**src/rtl/ps2_pkg.sv**
```systemverilog
// ps2_pkg -- shared definitions for the PS/2 receive path.
//   ps2_state_t    : receiver FSM encoding (IDLE/DATA/PARITY/STOP, 2 bits)
//   PS2_EXT_CODE   : extended-key prefix byte (E0)
//   PS2_BREAK_CODE : key-release prefix byte (F0)
//   PS2_FRAME_BITS : bits per frame (start + 8 data + parity + stop)
package ps2_pkg;

    typedef enum logic [1:0] {
        IDLE   = 2'd0,
        DATA   = 2'd1,
        PARITY = 2'd2,
        STOP   = 2'd3
    } ps2_state_t;

    localparam logic [7:0] PS2_EXT_CODE   = 8'hE0;
    localparam logic [7:0] PS2_BREAK_CODE = 8'hF0;
    localparam int         PS2_FRAME_BITS = 11;

    // Odd parity: data bits plus parity bit must hold an odd number of ones.
    function automatic logic odd_parity_ok(input logic [7:0] data, input logic parity);
        return ^{data, parity};
    endfunction

endpackage

```
**src/rtl/ps2_clk_filter.sv**
```systemverilog
// ps2_clk_filter -- synchronises the raw PS/2 pins, debounces ps2_clk and
// produces a one-cycle pulse on each debounced falling edge.
//   clk, reset : system clock, asynchronous active-high reset
//   ps2_clk    : raw PS/2 clock pin
//   ps2_data   : raw PS/2 data pin
//   fall       : one-cycle pulse, debounced ps2_clk went 1->0
//   data_s     : synchronised ps2_data (sample it while fall is high)
module ps2_clk_filter #(
    parameter int FILTER_LEN = 8
) (
    input  logic clk,
    input  logic reset,
    input  logic ps2_clk,
    input  logic ps2_data,
    output logic fall,
    output logic data_s
);

    logic [1:0]            clk_sync_reg;
    logic [1:0]            data_sync_reg;
    logic [FILTER_LEN-1:0] filt_sr_reg;
    logic                  filt_reg;
    logic                  filt_next;
    logic                  fall_reg;

    // Level changes only once the whole window agrees; anything shorter
    // than FILTER_LEN cycles is treated as noise and the old level is held.
    always_comb begin
        filt_next = filt_reg;
        if (&filt_sr_reg) begin
            filt_next = 1'b1;
        end else if (~|filt_sr_reg) begin
            filt_next = 1'b0;
        end
    end

    // Synchronisers come out of reset high (idle bus level) so that no
    // spurious falling edge is seen right after reset is released.
    always_ff @(posedge clk or posedge reset) begin
        if (reset) begin
            clk_sync_reg  <= 2'b11;
            data_sync_reg <= 2'b11;
            filt_sr_reg   <= '1;
            filt_reg      <= 1'b1;
            fall_reg      <= 1'b0;
        end else begin
            clk_sync_reg  <= {clk_sync_reg[0], ps2_clk};
            data_sync_reg <= {data_sync_reg[0], ps2_data};
            filt_sr_reg   <= {filt_sr_reg[FILTER_LEN-2:0], clk_sync_reg[1]};
            filt_reg      <= filt_next;
            fall_reg      <= filt_reg & ~filt_next;
        end
    end

    assign fall   = fall_reg;
    assign data_s = data_sync_reg[1];

endmodule

```
**src/rtl/ps2_rx_frame.sv**
```systemverilog
// ps2_rx_frame -- PS/2 keyboard receiver: deserialises 11-bit frames
// (start, 8 data LSB-first, odd parity, stop), checks framing and parity,
// and aborts stalled frames with a watchdog.
//   clk, reset    : system clock, asynchronous active-high reset
//   ps2_clk/data  : raw PS/2 pins
//   rx_data       : last correctly received byte
//   rx_valid      : one-cycle pulse, rx_data updated
//   rx_parity_err : one-cycle pulse, parity check failed
//   rx_frame_err  : one-cycle pulse, bad start or stop bit
//   rx_timeout    : one-cycle pulse, frame aborted by watchdog
//   busy          : high while a frame is in progress
//   rx_break      : F0 prefix preceded the current byte
//   rx_ext        : E0 prefix preceded the current byte
// Optional feature macro: PS2_RX_BREAK_DECODE_EN. When defined, E0/F0
// prefixes are absorbed and reported through rx_ext/rx_break on the next
// byte; when undefined every good byte is delivered and rx_ext/rx_break are 0.
module ps2_rx_frame
    import ps2_pkg::*;
#(
    parameter int FILTER_LEN  = 8,
    parameter int TIMEOUT_CYC = 100000
) (
    input  logic       clk,
    input  logic       reset,
    input  logic       ps2_clk,
    input  logic       ps2_data,
    output logic [7:0] rx_data,
    output logic       rx_valid,
    output logic       rx_parity_err,
    output logic       rx_frame_err,
    output logic       rx_timeout,
    output logic       busy,
    output logic       rx_break,
    output logic       rx_ext
);

    localparam int CNT_W = $clog2(TIMEOUT_CYC);
    // The pulse is registered, so expiry is decided on the cycle where the
    // counter steps onto TIMEOUT_CYC-1; rx_timeout then lands exactly
    // TIMEOUT_CYC cycles after the last fall pulse.
    localparam logic [CNT_W-1:0] WD_LAST = CNT_W'(TIMEOUT_CYC - 2);

    logic fall;
    logic data_s;

    ps2_clk_filter #(
        .FILTER_LEN (FILTER_LEN)
    ) u_filter (
        .clk      (clk),
        .reset    (reset),
        .ps2_clk  (ps2_clk),
        .ps2_data (ps2_data),
        .fall     (fall),
        .data_s   (data_s)
    );

    ps2_state_t       state_reg,   state_next;
    logic [2:0]       bit_cnt_reg, bit_cnt_next;
    logic [7:0]       shift_reg,   shift_next;
    logic             parity_reg,  parity_next;
    logic [CNT_W-1:0] wd_reg,      wd_next;
    logic [7:0]       rx_data_reg, rx_data_next;
    logic             valid_reg,   valid_next;
    logic             perr_reg,    perr_next;
    logic             ferr_reg,    ferr_next;
    logic             to_reg,      to_next;
    logic             good_byte;
    logic             parity_ok;
    logic             stop_ok;

`ifdef PS2_RX_BREAK_DECODE_EN
    logic ext_reg,      ext_next;
    logic brk_reg,      brk_next;
    logic ext_pend_reg, ext_pend_next;
    logic brk_pend_reg, brk_pend_next;
`endif

    always_comb begin
        state_next   = state_reg;
        bit_cnt_next = bit_cnt_reg;
        shift_next   = shift_reg;
        parity_next  = parity_reg;
        rx_data_next = rx_data_reg;
        valid_next   = 1'b0;
        perr_next    = 1'b0;
        ferr_next    = 1'b0;
        to_next      = 1'b0;
        good_byte    = 1'b0;
        parity_ok    = odd_parity_ok(shift_reg, parity_reg);
        stop_ok      = data_s;

        if (state_reg == IDLE || fall) begin
            wd_next = '0;
        end else begin
            wd_next = wd_reg + CNT_W'(1);
        end

        case (state_reg)
            IDLE: begin
                if (fall) begin
                    if (!data_s) begin
                        state_next   = DATA;
                        bit_cnt_next = '0;
                    end else begin
                        ferr_next = 1'b1;
                    end
                end
            end
            DATA: begin
                if (fall) begin
                    shift_next   = {data_s, shift_reg[7:1]};
                    bit_cnt_next = bit_cnt_reg + 3'd1;
                    if (bit_cnt_reg == 3'd7) begin
                        state_next = PARITY;
                    end
                end
            end
            PARITY: begin
                if (fall) begin
                    parity_next = data_s;
                    state_next  = STOP;
                end
            end
            STOP: begin
                if (fall) begin
                    state_next = IDLE;
                    if (parity_ok && stop_ok) begin
                        good_byte = 1'b1;
                    end else begin
                        perr_next = ~parity_ok;
                        ferr_next = ~stop_ok;
                    end
                end
            end
            default: state_next = IDLE;
        endcase

        // A fall pulse always takes priority over expiry.
        if (state_reg != IDLE && !fall && wd_reg == WD_LAST) begin
            state_next   = IDLE;
            to_next      = 1'b1;
            wd_next      = '0;
            shift_next   = '0;
            bit_cnt_next = '0;
        end

`ifdef PS2_RX_BREAK_DECODE_EN
        ext_next      = ext_reg;
        brk_next      = brk_reg;
        ext_pend_next = ext_pend_reg;
        brk_pend_next = brk_pend_reg;
        if (good_byte) begin
            if (shift_reg == PS2_EXT_CODE) begin
                ext_pend_next = 1'b1;
            end else if (shift_reg == PS2_BREAK_CODE) begin
                brk_pend_next = 1'b1;
            end else begin
                rx_data_next  = shift_reg;
                valid_next    = 1'b1;
                ext_next      = ext_pend_reg;
                brk_next      = brk_pend_reg;
                ext_pend_next = 1'b0;
                brk_pend_next = 1'b0;
            end
        end
        // A broken sequence must not tag an unrelated later byte.
        if (perr_next || ferr_next || to_next) begin
            ext_pend_next = 1'b0;
            brk_pend_next = 1'b0;
        end
`else
        if (good_byte) begin
            rx_data_next = shift_reg;
            valid_next   = 1'b1;
        end
`endif
    end

    always_ff @(posedge clk or posedge reset) begin
        if (reset) begin
            state_reg   <= IDLE;
            bit_cnt_reg <= '0;
            shift_reg   <= '0;
            parity_reg  <= 1'b0;
            wd_reg      <= '0;
            rx_data_reg <= 8'h00;
            valid_reg   <= 1'b0;
            perr_reg    <= 1'b0;
            ferr_reg    <= 1'b0;
            to_reg      <= 1'b0;
        end else begin
            state_reg   <= state_next;
            bit_cnt_reg <= bit_cnt_next;
            shift_reg   <= shift_next;
            parity_reg  <= parity_next;
            wd_reg      <= wd_next;
            rx_data_reg <= rx_data_next;
            valid_reg   <= valid_next;
            perr_reg    <= perr_next;
            ferr_reg    <= ferr_next;
            to_reg      <= to_next;
        end
    end

`ifdef PS2_RX_BREAK_DECODE_EN
    always_ff @(posedge clk or posedge reset) begin
        if (reset) begin
            ext_reg      <= 1'b0;
            brk_reg      <= 1'b0;
            ext_pend_reg <= 1'b0;
            brk_pend_reg <= 1'b0;
        end else begin
            ext_reg      <= ext_next;
            brk_reg      <= brk_next;
            ext_pend_reg <= ext_pend_next;
            brk_pend_reg <= brk_pend_next;
        end
    end

    assign rx_ext   = ext_reg;
    assign rx_break = brk_reg;
`else
    assign rx_ext   = 1'b0;
    assign rx_break = 1'b0;
`endif

    assign rx_data       = rx_data_reg;
    assign rx_valid      = valid_reg;
    assign rx_parity_err = perr_reg;
    assign rx_frame_err  = ferr_reg;
    assign rx_timeout    = to_reg;
    assign busy          = (state_reg != IDLE);

endmodule

```
**config.mk**
```make
export PLATFORM = ihp-sg13g2
export DESIGN_NAME = ps2_rx_frame
export DESIGN_NICKNAME = d
export VERILOG_FILES = /design/src/rtl/ps2_pkg.sv /design/src/rtl/ps2_clk_filter.sv /design/src/rtl/ps2_rx_frame.sv
export SDC_FILE = /design/constraint.sdc
export NUM_CORES = 1
export LEC_CHECK = 0
export BUFFER_PORTS_ARGS = -buffer_cell sg13g2_buf_2
export CAP_MARGIN = 10
export CORE_MARGIN = 22
export CORE_UTILIZATION = 55
export CTS_BUF_LIST = sg13g2_buf_16
export DETAILED_ROUTE_END_ITERATION = 12
export PLACE_DENSITY_LB_ADDON = 0.1
export SYNTH_ARGS = -nofsm -noshare
export SYNTH_HDL_FRONTEND = slang
export SYNTH_HIERARCHICAL = 1
export SYNTH_SLANG_ARGS = --single-unit
```
**constraint.sdc**
```tcl
create_clock -name clk -period 1.6 [get_ports clk]
set_clock_uncertainty 0.2 [all_clocks]
set_input_delay 0.16 -clock clk [delete_from_list [all_inputs] [get_ports clk]]
set_output_delay 0.16 -clock clk [all_outputs]
set_load 0.02 [all_outputs]
```
== Word-level counts from Yosys, hierarchy flattened ==
Index checks and enable logic that the tools add are counted.
W data, S select, Z words.
Word-level totals
  register bits: 57
  latch bits: 0
  memory bits (writable): 0
  memory bits (read-only): 0
  output and inout bits: 15
  memories kept: 0
Cells by class
  add/sub/neg operators: 2
  multipliers: 0
  divide/modulo/power cells: 0
  $lt $le $gt $ge: 0
  equal/unequal tests: 11
  shift-type cells: 0
  multiplexer cells: 33
  bitwise gates (word level): 4
  reduce and logical (&&, ||, !) cells: 17
Operators with widths (number)
  $mux W17: 2
  $mux W8: 3
  $add A17 B1 Y17 const B: 1
  $eq A17 B17 Y1 const B: 1
  $mux W1: 14
  $mux W2: 7
  $mux W3: 4
  $ne A3 B2 Y1 const B: 3
  $reduce_xor A9 Y1: 1
  $pmux W2 S4: 1
  $reduce_and A8 Y1: 1
  $reduce_or A8 Y1: 1
  $ne A3 B3 Y1 const B: 2
  $pmux W3 S2: 1
  $reduce_and A6 Y1: 1
  $reduce_bool A2 Y1: 3
  $eq A2 B2 Y1 const B: 2
  $reduce_and A2 Y1: 2
  $reduce_and A4 Y1: 1
  $add A3 B1 Y3 const B: 1
  $eq A3 B3 Y1 const B: 1
  $logic_and A1 B1 Y1: 3
  $ne A3 B1 Y1 const B: 1
  $not A1 Y1: 3
  7 further kinds: 7

== Depth between registers and ports, before layout ==
Gate-level depths: netlist of run 1.
  word-level depth: 6
  mapped depth: 7
  depth with buffers taken out: 5

== Hierarchy ==
The synthesis of run 1 kept the hierarchy.
Modules (own cells, without submodules)
  ps2_rx_frame: instances 1, cells each 207, area each 3719.5 µm², seq. area each 2106.5 µm²
  ps2_clk_filter: instances 1, cells each 26, area each 809.2 µm², seq. area each 685.8 µm²

== Least setup slack after synthesis of run 1 ==
OpenSTA, ideal clock, no wires.
  kind: reg-to-reg
  start point: register wd_reg[0]
  end point: register wd_reg[16]
  setup time: 0.124 ns
  data arrival time: 1.012 ns
  required time: 1.276 ns
  slack: 0.265 ns
  cell stages (with the launch flop): 6
  buffers on the path: 0
  clock period less this slack: 1.335 ns
  cells stage by stage: dfrbpq_1 > nand3_1 > nor4_2 > nand4_1 > xnor2_1 > nor2_2
Between the ends
  longest elaborated chain between the ends: 3
  elaborated cells between the ends (all ways): 5
  classes of those cells: add/sub: 1; eq/ne: 1; mux: 2; reduce/logical: 1
RTL lines
  from (decl): line ps2_rx_frame.sv:61  | logic [CNT_W-1:0] wd_reg, wd_next;
  from (signal assigned): line ps2_rx_frame.sv:196  | wd_reg <= wd_next;
  $add A17 B1 Y17 or $eq A17 B17 Y1 (tied branches): line ps2_rx_frame.sv:95, ps2_rx_frame.sv:139
  $mux W17 or $logic_and A1 B1 Y1 (tied branches): line ps2_rx_frame.sv:92, ps2_rx_frame.sv:139
  $mux W17 (*): line ps2_rx_frame.sv:139  | if (state_reg != IDLE && !fall && wd_reg == WD_LAST) begin
  net wd_next[16]: line ps2_rx_frame.sv:61
Mark *: on every way through the listed nets, which the timed path passes. The rest lies on a longest branch.
A chain may end at the register's enable or synchronous reset.

== Worst setup path in the final report of run 1 ==
  start point: register state_reg[1]
  end point: register shift_reg[4]
Between the ends
  longest elaborated chain between the ends: 5
  elaborated cells between the ends (all ways): 8
  classes of those cells: eq/ne: 1; mux: 1; reduce/logical: 6
RTL lines
  from (decl): line ps2_rx_frame.sv:57  | ps2_state_t state_reg, state_next;
  from (signal assigned): line ps2_rx_frame.sv:192  | state_reg <= state_next;
  $reduce_bool A2 Y1: line ps2_rx_frame.sv:139
  $logic_and A1 B1 Y1 (2 in series): line ps2_rx_frame.sv:139
  $reduce_bool A2 Y1 (no line)
  $reduce_and A2 Y1 (no line)
  to (signal assigned): line ps2_rx_frame.sv:194  | shift_reg <= shift_next;
  to (decl): line ps2_rx_frame.sv:59  | logic [7:0] shift_reg, shift_next;
Parallel ways exist; a longest one is shown, timed or not.

==> impl_metrics.json, run 1 <==
{
  "outcome": "finished with violations",
  "violations": "hold timing, fanout limit",
  "netlist_instances": 233,
  "wl_metal4_um": 50,
  "dp_hpwl_um": 4260,
  "wl_per_cell_um": 20.4,
  "post-synth-top-count-cell": "dfrbpq_1",
  "setup_tns_ns": 0,
  "synth_cell_types": 27,
  "die_h_um": 135,
  "p_leak_nw": 184,
  "path_clk_slew_ns": 0.02,
  "hold_viol_final": 1,
  "drt_pass1_iterations": 4,
  "gp_congestion": 0.477,
  "wl_um": 5910,
  "track_usage_pct": 5.01,
  "core_um2": 7850,
  "dieArea_um2": 18200,
  "grt.overflow.total": 0,
  "vias": 1644,
  "cts.sinks": 57,
  "ys_seq_area_share_pct": 61.7,
  "grt_max_degree": 17,
  "seqCellArea_um2": 2790,
  "stdcell_area_um2": 5610,
  "p_per_area_nw_per_um2": 726,
  "reg2regPathDepth": 7,
  "initial_core_util_pct": 57.7,
  "n_tap_cell": 0,
  "min_period_ns": 1.46,
  "hold_slack_ns": -0.00206,
  "wl_metal2_um": 3260,
  "setup.worst_path.start_class": "flop",
  "drive_gt1_share_pct": 14.2,
  "ys_warn_count": 4,
  "ant_nets": 0,
  "setup_violations": 0,
  "yosys.area.top_type": "dfrbpq_1",
  "cts-resized-gates": 0,
  "cts_max_path_buffers": 2,
  "postCtsSetupRepairBufs": 0,
  "hold_path_class": "reg -> reg",
  "critPathArrivalTime_ns": 1.34,
  "critPathCaptureType": "flop",
  "drv_cap": 0,
  "antenna_found_initial": 0,
  "htreeDepth": 4,
  "period_share_pct": 91.0,
  "utilization_pct": 71.6,
  "drc_errors": 0,
  "min_path_cells": 0,
  "multiInputGateArea_um2": 1580,
  "drt_iter0_drc": 33,
  "yosysTopAreaCellShare_pct": 61.7,
  "synth_flop_cell": "dfrbpq_1",
  "path_class": "reg -> reg",
  "worstMarginPinSlew_ns": 0.316,
  "slew_violations": 0,
  "antenna_cells": 0,
  "drv_fanout": 1,
  "cts.root.buffer_cell": "buf_16",
  "grt_pass1_wl_um": 10000,
  "relSlewSlack_pct": 87.4,
  "vdd_drop_max_uv": 6180,
  "clk_latency_ns": 0.21,
  "io_buffers": 16,
  "vias_per_cell": 5.69,
  "postPlaceCellArea_um2": 4740,
  "syn_area_um2": 4530,
  "routed-wl-metal3_um": 2600,
  "critPathMaxFanout": 8,
  "synthTopCellsByCount": "dfrbpq_1, nand2_1, nor2_1",
  "rsz0062_at_grt": "false",
  "max_freq_mhz": 687,
  "syn2layout_area_growth_pct": 24.0,
  "fill_cells": 331,
  "die_w_um": 135,
  "synthTopCellsByArea": "dfrbpq_1, nand2_1, xnor2_1",
  "syn_area_per_cell_um2": 19.4,
  "largest_reg_flops": 17,
  "first_global_vias": 1739,
  "final_nets": 288,
  "num_io_pins": 19,
  "cts_made_buffers": 17,
  "rows": 23,
  "cts_tree": "done",
  "required_ns": 1.49,
  "cts_hold_buf": 4,
  "ys_ff_latch": 57
}
==> final cells by class <==
type	count	area share (%)
clock buffers	17	13.7
clock inverters	7	0.679
multi-input cells	155	28.2
flip-flops and latches	57	49.7
tie cells	2	0.259
inverters	13	1.26
repair buffers	38	6.17
==> stage by stage <==
| step | instances | total power, mW | setup slack (ns) |
|---|---|---|---|
| final | 289 | 4.07 | 0.144 |
| after global routing | 289 | 4.15 | 0.0250 |
| after CTS | 289 | 4.10 | 0.135 |
| after detailed placement | 261 | 2.02 | 0.138 |
| after global placement | 261 | 2.02 | 0.167 |
| after floorplan | 234 | 2.00 | 0.265 |
==> layer usage <==
layer   up-vias  track usage, %  share of wire [%]
Metal3       11            7.81                 44
Metal1      927               -                  -
Metal5        -               0                  0
Metal2      706            12.8                 55
Metal4        0          0.0528               0.85
==> critical path, stage by stage (launching register included) <==
cell,delay [ns]
dfrbpq_1,0.26
or2_1,0.16
nor2b_1,0.17
nand4_1,0.15
buf_1,0.15
buf_1,0.14
nand2_1,0.07
o21ai_1,0.05
==> cells by family (layout without fill, tap and decap cells) <==
family | Yosys count | after routing | share of synthesized area [%]
AOI/OAI and AO/OA | 23 | 23 | 4.73
xor gates and xnor gates | 24 | 24 | 7.69
buffers and inverters | 20 | 75 | 3.29
DFF | 57 | 57 | 61.7
muxes | 9 | 9 | 3.61
other | 1 | 2 | 0.160
and+or+nand+nor | 99 | 99 | 18.9
==> report_power, final <==
group          switching [mW]  internal [mW]
Sequential            0.00966           1.94
Clock                   0.524           1.54
Combinational          0.0373         0.0210
==> final timing paths <==
path	from	endpoint	slack, ns
setup / recovery	state_reg[1]	shift_reg[4]	0.14
hold / removal	u_filter/clk_sync_reg[0]	u_filter/clk_sync_reg[1]	-0.002
setup reg to reg	state_reg[1]	shift_reg[4]	0.14
hold reg to reg	u_filter/clk_sync_reg[0]	u_filter/clk_sync_reg[1]	-0.002
max in group asynchronous	reset	shift_reg[3]	0.72
min in group asynchronous	reset	u_filter/filt_sr_reg[6]	0.04
==> layout by cell type (no fill, tap or decap), drive strengths merged <==
cell type | synthesis | layout
and3 | 1 | 1
tielo | 1 | 2
xor2 | 10 | 10
nand3 | 8 | 8
nor2b | 4 | 4
buf | 7 | 51
nand4 | 8 | 8
nand2b | 3 | 3
a21oi | 4 | 4
xnor2 | 14 | 14
nor3 | 7 | 7
nor4 | 5 | 5
a22oi | 1 | 1
dfrbpq | 57 | 57
inv | 13 | 20
a21o | 1 | 1
nor2 | 27 | 27
dlygate4sd3 | 0 | 4
mux2 | 9 | 9
and2 | 1 | 1
nand2 | 34 | 34
o21ai | 17 | 17
or2 | 1 | 1
Power figures use the tool's default switching activity.
==> inputs of run 2 (changes only) <==
Clock period 1.6 ns to 1.4 ns, I/O delays scaled along.
==> impl_metrics.json, run 2 (synthesis results as in run 1) <==
{
  "outcome": "finished with violations",
  "violations": "fanout limit",
  "max_freq_mhz": 757,
  "die_w_um": 135,
  "ant_nets": 0,
  "setup.worst_path.start_class": "flop",
  "vias": 1690,
  "critPathTopFamily": "multiplexers",
  "drv_cap": 0,
  "clockPowerShare_pct": 50.6,
  "vias_per_cell": 5.54,
  "hold_slack_ns": 0.0247,
  "fill_cells": 327,
  "num_io_pins": 19,
  "drt_iter0_drc": 88,
  "final_common_cell": "dfrbpq_1",
  "cts.root.buffer_cell": "buf_16",
  "relSlewSlack_pct": 89.9,
  "fin_cells": 305,
  "seqCellArea_um2": 2800,
  "dp_hpwl_um": 4570,
  "slew_violations": 0,
  "cts_made_buffers": 17,
  "required_ns": 1.29,
  "rows": 23,
  "track_usage_pct": 5.22,
  "antenna_found_initial": 0,
  "drc_errors": 0,
  "largest_reg_flops": 17,
  "dieArea_um2": 18200,
  "cts_max_path_buffers": 2,
  "path_class": "reg -> reg",
  "n_tap_cell": 0,
  "setup_violations": 0,
  "drive_gt1_share_pct": 16.1,
  "drt_pass1_iterations": 4,
  "antenna_cells": 0,
  "startpoint": "shift_reg[5]",
  "netSwitchingFraction_pct": 13.9,
  "wl_per_cell_um": 20.3,
  "cts.sinks": 57,
  "critPathMaxFanout": 8,
  "p_per_area_nw_per_um2": 806,
  "final_nets": 304,
  "clk_latency_ns": 0.21,
  "drv_fanout": 1,
  "io_buffers": 16,
  "p_int_mw": 4.01,
  "cp_slowest_stage_delay_ns": 0.27,
  "wl_um": 6190,
  "hold_viol_final": 0,
  "initial_core_util_pct": 57.7,
  "r2r_start": "shift_reg[5]",
  "path_clk_slew_ns": 0.02,
  "p_comb_share_pct": 1.6,
  "grt_pass1_wl_um": 10400,
  "power.switching_uw": 650,
  "cpMostUsedCell": "xnor2_1",
  "multiInputGateArea_um2": 1580,
  "core_um2": 7850,
  "rsz0062_at_grt": "true",
  "power_frac_seq_pct": 47.8,
  "grt_max_degree": 17,
  "die_h_um": 135,
  "p_leak_nw": 176,
  "min_period_ns": 1.32,
  "cts_tree": "done",
  "critPathSlowestCell": "mux2_2",
  "hold_path_class": "reg -> reg",
  "worstHoldStart": "u_filter/filt_sr_reg[0]",
  "grt.overflow.total": 0,
  "critPathCaptureType": "flop",
  "period_share_pct": 94.4,
  "mostFrequentLayoutCells": "dfrbpq_1, nand2_1, nor2_1, buf_1, buf_2",
  "crit_chain": "xnor2_1, xnor2_1, xnor2_1, mux2_2, mux2_1",
  "vdd_drop_max_uv": 4900,
  "worstMarginPinSlew_ns": 0.252,
  "htreeDepth": 4,
  "gp_congestion": 0.471,
  "syn2layout_area_growth_pct": 27.6,
  "dp_cells": 275,
  "crit_buf_inv": 0,
  "critPathArrivalTime_ns": 1.21,
  "first_global_vias": 1787
}
run 2: cell types whose count changed in the layout (fill, tap and decap cells not counted), sizes merged:
cell         change
buf             +15
dlygate4sd3      +1
run 2: power groups by stage:
stage	Sequential [mW]	Clock [mW]	Combinational, mW
global placement	2.24	0	0.0666
floorplan	2.24	0	0.0422
finish	2.23	2.36	0.0745
detailed placement	2.24	0	0.0670
global route	2.23	2.45	0.0823
CTS	2.23	2.39	0.0756
run 2: cell type report:
cell class,instances,area share [%]
repair buffers,54,8.76
flip-flops and latches,57,48.4
tie cells,2,0.251
clock inverters,7,0.659
multi-input cells,155,27.4
clock buffers,17,13.3
inverters,13,1.22
run 2: metal layers:
metal | wire (um) | track usage, % | vias up | share of wire (%)
Metal5 | 0 | 0 | - | 0
Metal4 | 123 | 0.158 | 0 | 2.0
Metal3 | 2610 | 8.03 | 24 | 42
Metal2 | 3450 | 13.4 | 711 | 56
Metal1 | - | - | 955 | -
run 2: worst paths after layout:
check,slack (ns),endpoint,cells past startpoint
max,0.08,rx_data[2],5
min,0.02,u_filter/filt_sr_reg[1],0
max reg2reg,0.08,rx_data[2],5
min reg2reg,0.02,u_filter/filt_sr_reg[1],0
max in group asynchronous,0.63,wd_reg[1],3
min in group asynchronous,0.08,rx_data[7],2
run 2: what timing repair did:
| action | in CTS | in global routing |
|---|---|---|
| gates resized for setup | 0 | 4 |
| setup buffers | 0 | 1 |
| endpoints found under the hold margin | 5 | 0 |
| hold buffers | 5 | 0 |
| setup endpoints to repair | 0 | 10 |
run 2: metrics by stage:
step	worst slack [ns]	utilization (%)	setup TNS, ns	cell area [um^2]	power (mW)
2_1_floorplan	0.0647	-	0	4540	2.28
3_5_place_dp	0.0271	62.1	0	4870	2.31
6_report	0.0789	73.7	0	5780	4.66
5_1_grt	-0.0169	73.7	-0.0169	5780	4.76
4_1_cts	0.00677	73.5	0	5760	4.69
3_3_place_gp	0.0493	62.1	0	4870	2.31
==> inputs of run 3 (changes only) <==
Settings changed: CORE_ASPECT_RATIO from default to 1.5.
==> impl_metrics.json, run 3 (synthesis results as in run 1) <==
{
  "outcome": "finished with violations",
  "violations": "hold timing, fanout limit",
  "cts.root.buffer_cell": "buf_16",
  "gp_congestion": 0.507,
  "crit_chain": "xnor2_1, xnor2_1, xnor2_1, mux2_2, mux2_1",
  "power_frac_seq_pct": 47.9,
  "required_ns": 1.28,
  "power_mw": 4.66,
  "drv_cap": 0,
  "slew_violations": 0,
  "startpoint": "shift_reg[1]",
  "drc_errors": 0,
  "io_buffers": 16,
  "drive_gt1_share_pct": 15.6,
  "power.switching_uw": 649,
  "drv_fanout": 1,
  "first_global_vias": 1781,
  "htreeDepth": 4,
  "die_h_um": 155,
  "crit_buf_inv": 0,
  "path_clk_slew_ns": 0.02,
  "clk_latency_ns": 0.21,
  "final_common_cell": "dfrbpq_1",
  "track_usage_pct": 5.49,
  "n_tap_cell": 0,
  "cts.sinks": 57,
  "setup_violations": 0,
  "ant_nets": 0,
  "fill_cells": 364,
  "relSlewSlack_pct": 91.5,
  "dieArea_um2": 18300,
  "drt_iter0_drc": 82,
  "hold_viol_final": 2,
  "critPathMaxFanout": 8,
  "worst_slack_ns": 0.0958,
  "critPathCaptureType": "flop",
  "core_um2": 8100,
  "rsz0062_at_grt": "true",
  "path_class": "reg -> reg",
  "initial_core_util_pct": 55.9,
  "worstHoldStart": "u_filter/clk_sync_reg[1]",
  "largest_reg_flops": 17,
  "drt_pass1_iterations": 4,
  "cts_max_path_buffers": 2,
  "period_share_pct": 93.2,
  "critPathSlowestCell": "mux2_2",
  "worstMarginPinSlew_ns": 0.214,
  "fin_cells": 308,
  "hold_path_class": "reg -> reg",
  "vias_per_cell": 5.57,
  "max_freq_mhz": 767,
  "die_w_um": 118,
  "dp_hpwl_um": 4660,
  "antenna_cells": 0,
  "wl_per_cell_um": 20.4,
  "setup_tns_ns": 0,
  "dp_cells": 277,
  "p_leak_nw": 189,
  "critPathTopFamily": "multiplexers",
  "setup.worst_path.start_class": "flop",
  "wl_metal4_um": 76,
  "vias": 1715,
  "hold_slack_ns": -0.00465,
  "cts_made_buffers": 17,
  "routed-wl-metal3_um": 2410,
  "grt.overflow.total": 0,
  "cp_slowest_stage_delay_ns": 0.27,
  "syn2layout_area_growth_pct": 27.8,
  "p_int_mw": 4.01,
  "rows": 29,
  "critPathArrivalTime_ns": 1.19,
  "p_per_area_nw_per_um2": 804,
  "antenna_found_initial": 0,
  "cpMostUsedCell": "xnor2_1",
  "wl_metal2_um": 3810,
  "grt_max_degree": 17,
  "p_comb_share_pct": 1.6,
  "num_io_pins": 19,
  "netSwitchingFraction_pct": 13.9,
  "wl_um": 6290,
  "vdd_drop_max_uv": 7480,
  "mostFrequentLayoutCells": "dfrbpq_1, nand2_1, buf_1",
  "grt_pass1_wl_um": 10600,
  "cts_tree": "done",
  "clockPowerShare_pct": 50.6,
  "min_period_ns": 1.30,
  "final_nets": 307,
  "r2r_start": "shift_reg[1]",
  "pre_cts_ws_ns": 0.0319
}
[run 3: cell types whose count changed in the layout (fill, tap and decap cells not counted)]
cell / before / now
buf_2: 21 / 18
dfrbpq_2: 2 / 3
dlygate4sd3_1: 5 / 3
dfrbpq_1: 55 / 54
nor4_1: 2 / 1
buf_1: 25 / 33
nor4_2: 3 / 4
[run 3: final cells by class]
cell class	instances	area (um^2)	area share, %
flip-flops and latches	57	2800	48.3
multi-input cells	155	1590	27.5
clock buffers	17	771	13.3
repair buffers	57	504	8.71
inverters	13	70.8	1.22
clock inverters	7	38.1	0.658
tie cells	2	14.5	0.251
[run 3: power groups by stage]
stage          Combinational, mW  Clock [mW]  Sequential (mW)
4_1_cts                   0.0741        2.39             2.23
3_3_place_gp              0.0683           0             2.24
2_1_floorplan             0.0422           0             2.24
5_1_grt                   0.0811        2.47             2.23
3_5_place_dp              0.0690           0             2.24
6_report                  0.0730        2.35             2.23
[run 3: final timing paths]
kind,end,slack [ns],cells past startpoint
worst min register to register,u_filter/filt_sr_reg[0],-0.005,0
worst max register to register,rx_data[0],0.1,5
min in group asynchronous,u_filter/data_sync_reg[0],0.09,2
max in group asynchronous,wd_reg[16],0.59,4
worst min-delay path,u_filter/filt_sr_reg[0],-0.005,0
worst max-delay path,rx_data[0],0.1,5
[run 3: what timing repair did]
action / CTS / global route
hold buffers: 3 / 0
setup buffers: 0 / 4
gates resized for setup: 0 / 5
endpoints found under the hold margin: 3 / 0
setup endpoints to repair: 0 / 29
[run 3: worst register-to-register path, stage delays in order (launching register included)]
cell	delay, ns
dfrbpq_2	0.19
xnor2_1	0.11
xnor2_1	0.12
xnor2_1	0.12
mux2_2	0.27
mux2_1	0.17
[run 3: per-stage QoR]
step,util [%],instance area (um^2)
detailed placement,60.3,4880
finish,71.5,5790
CTS,70.9,5740
global placement,60.3,4880
global route,71.5,5790
floorplan,-,4540
[run 3: routing by layer]
| layer | vias up | track usage [%] | part of all wire [%] |
|---|---|---|---|
| Metal2 | 732 | 15.6 | 61 |
| Metal4 | 0 | 0 | 1.2 |
| Metal1 | 967 | - | - |
| Metal5 | - | 0 | 0 |
| Metal3 | 16 | 7.43 | 38 |
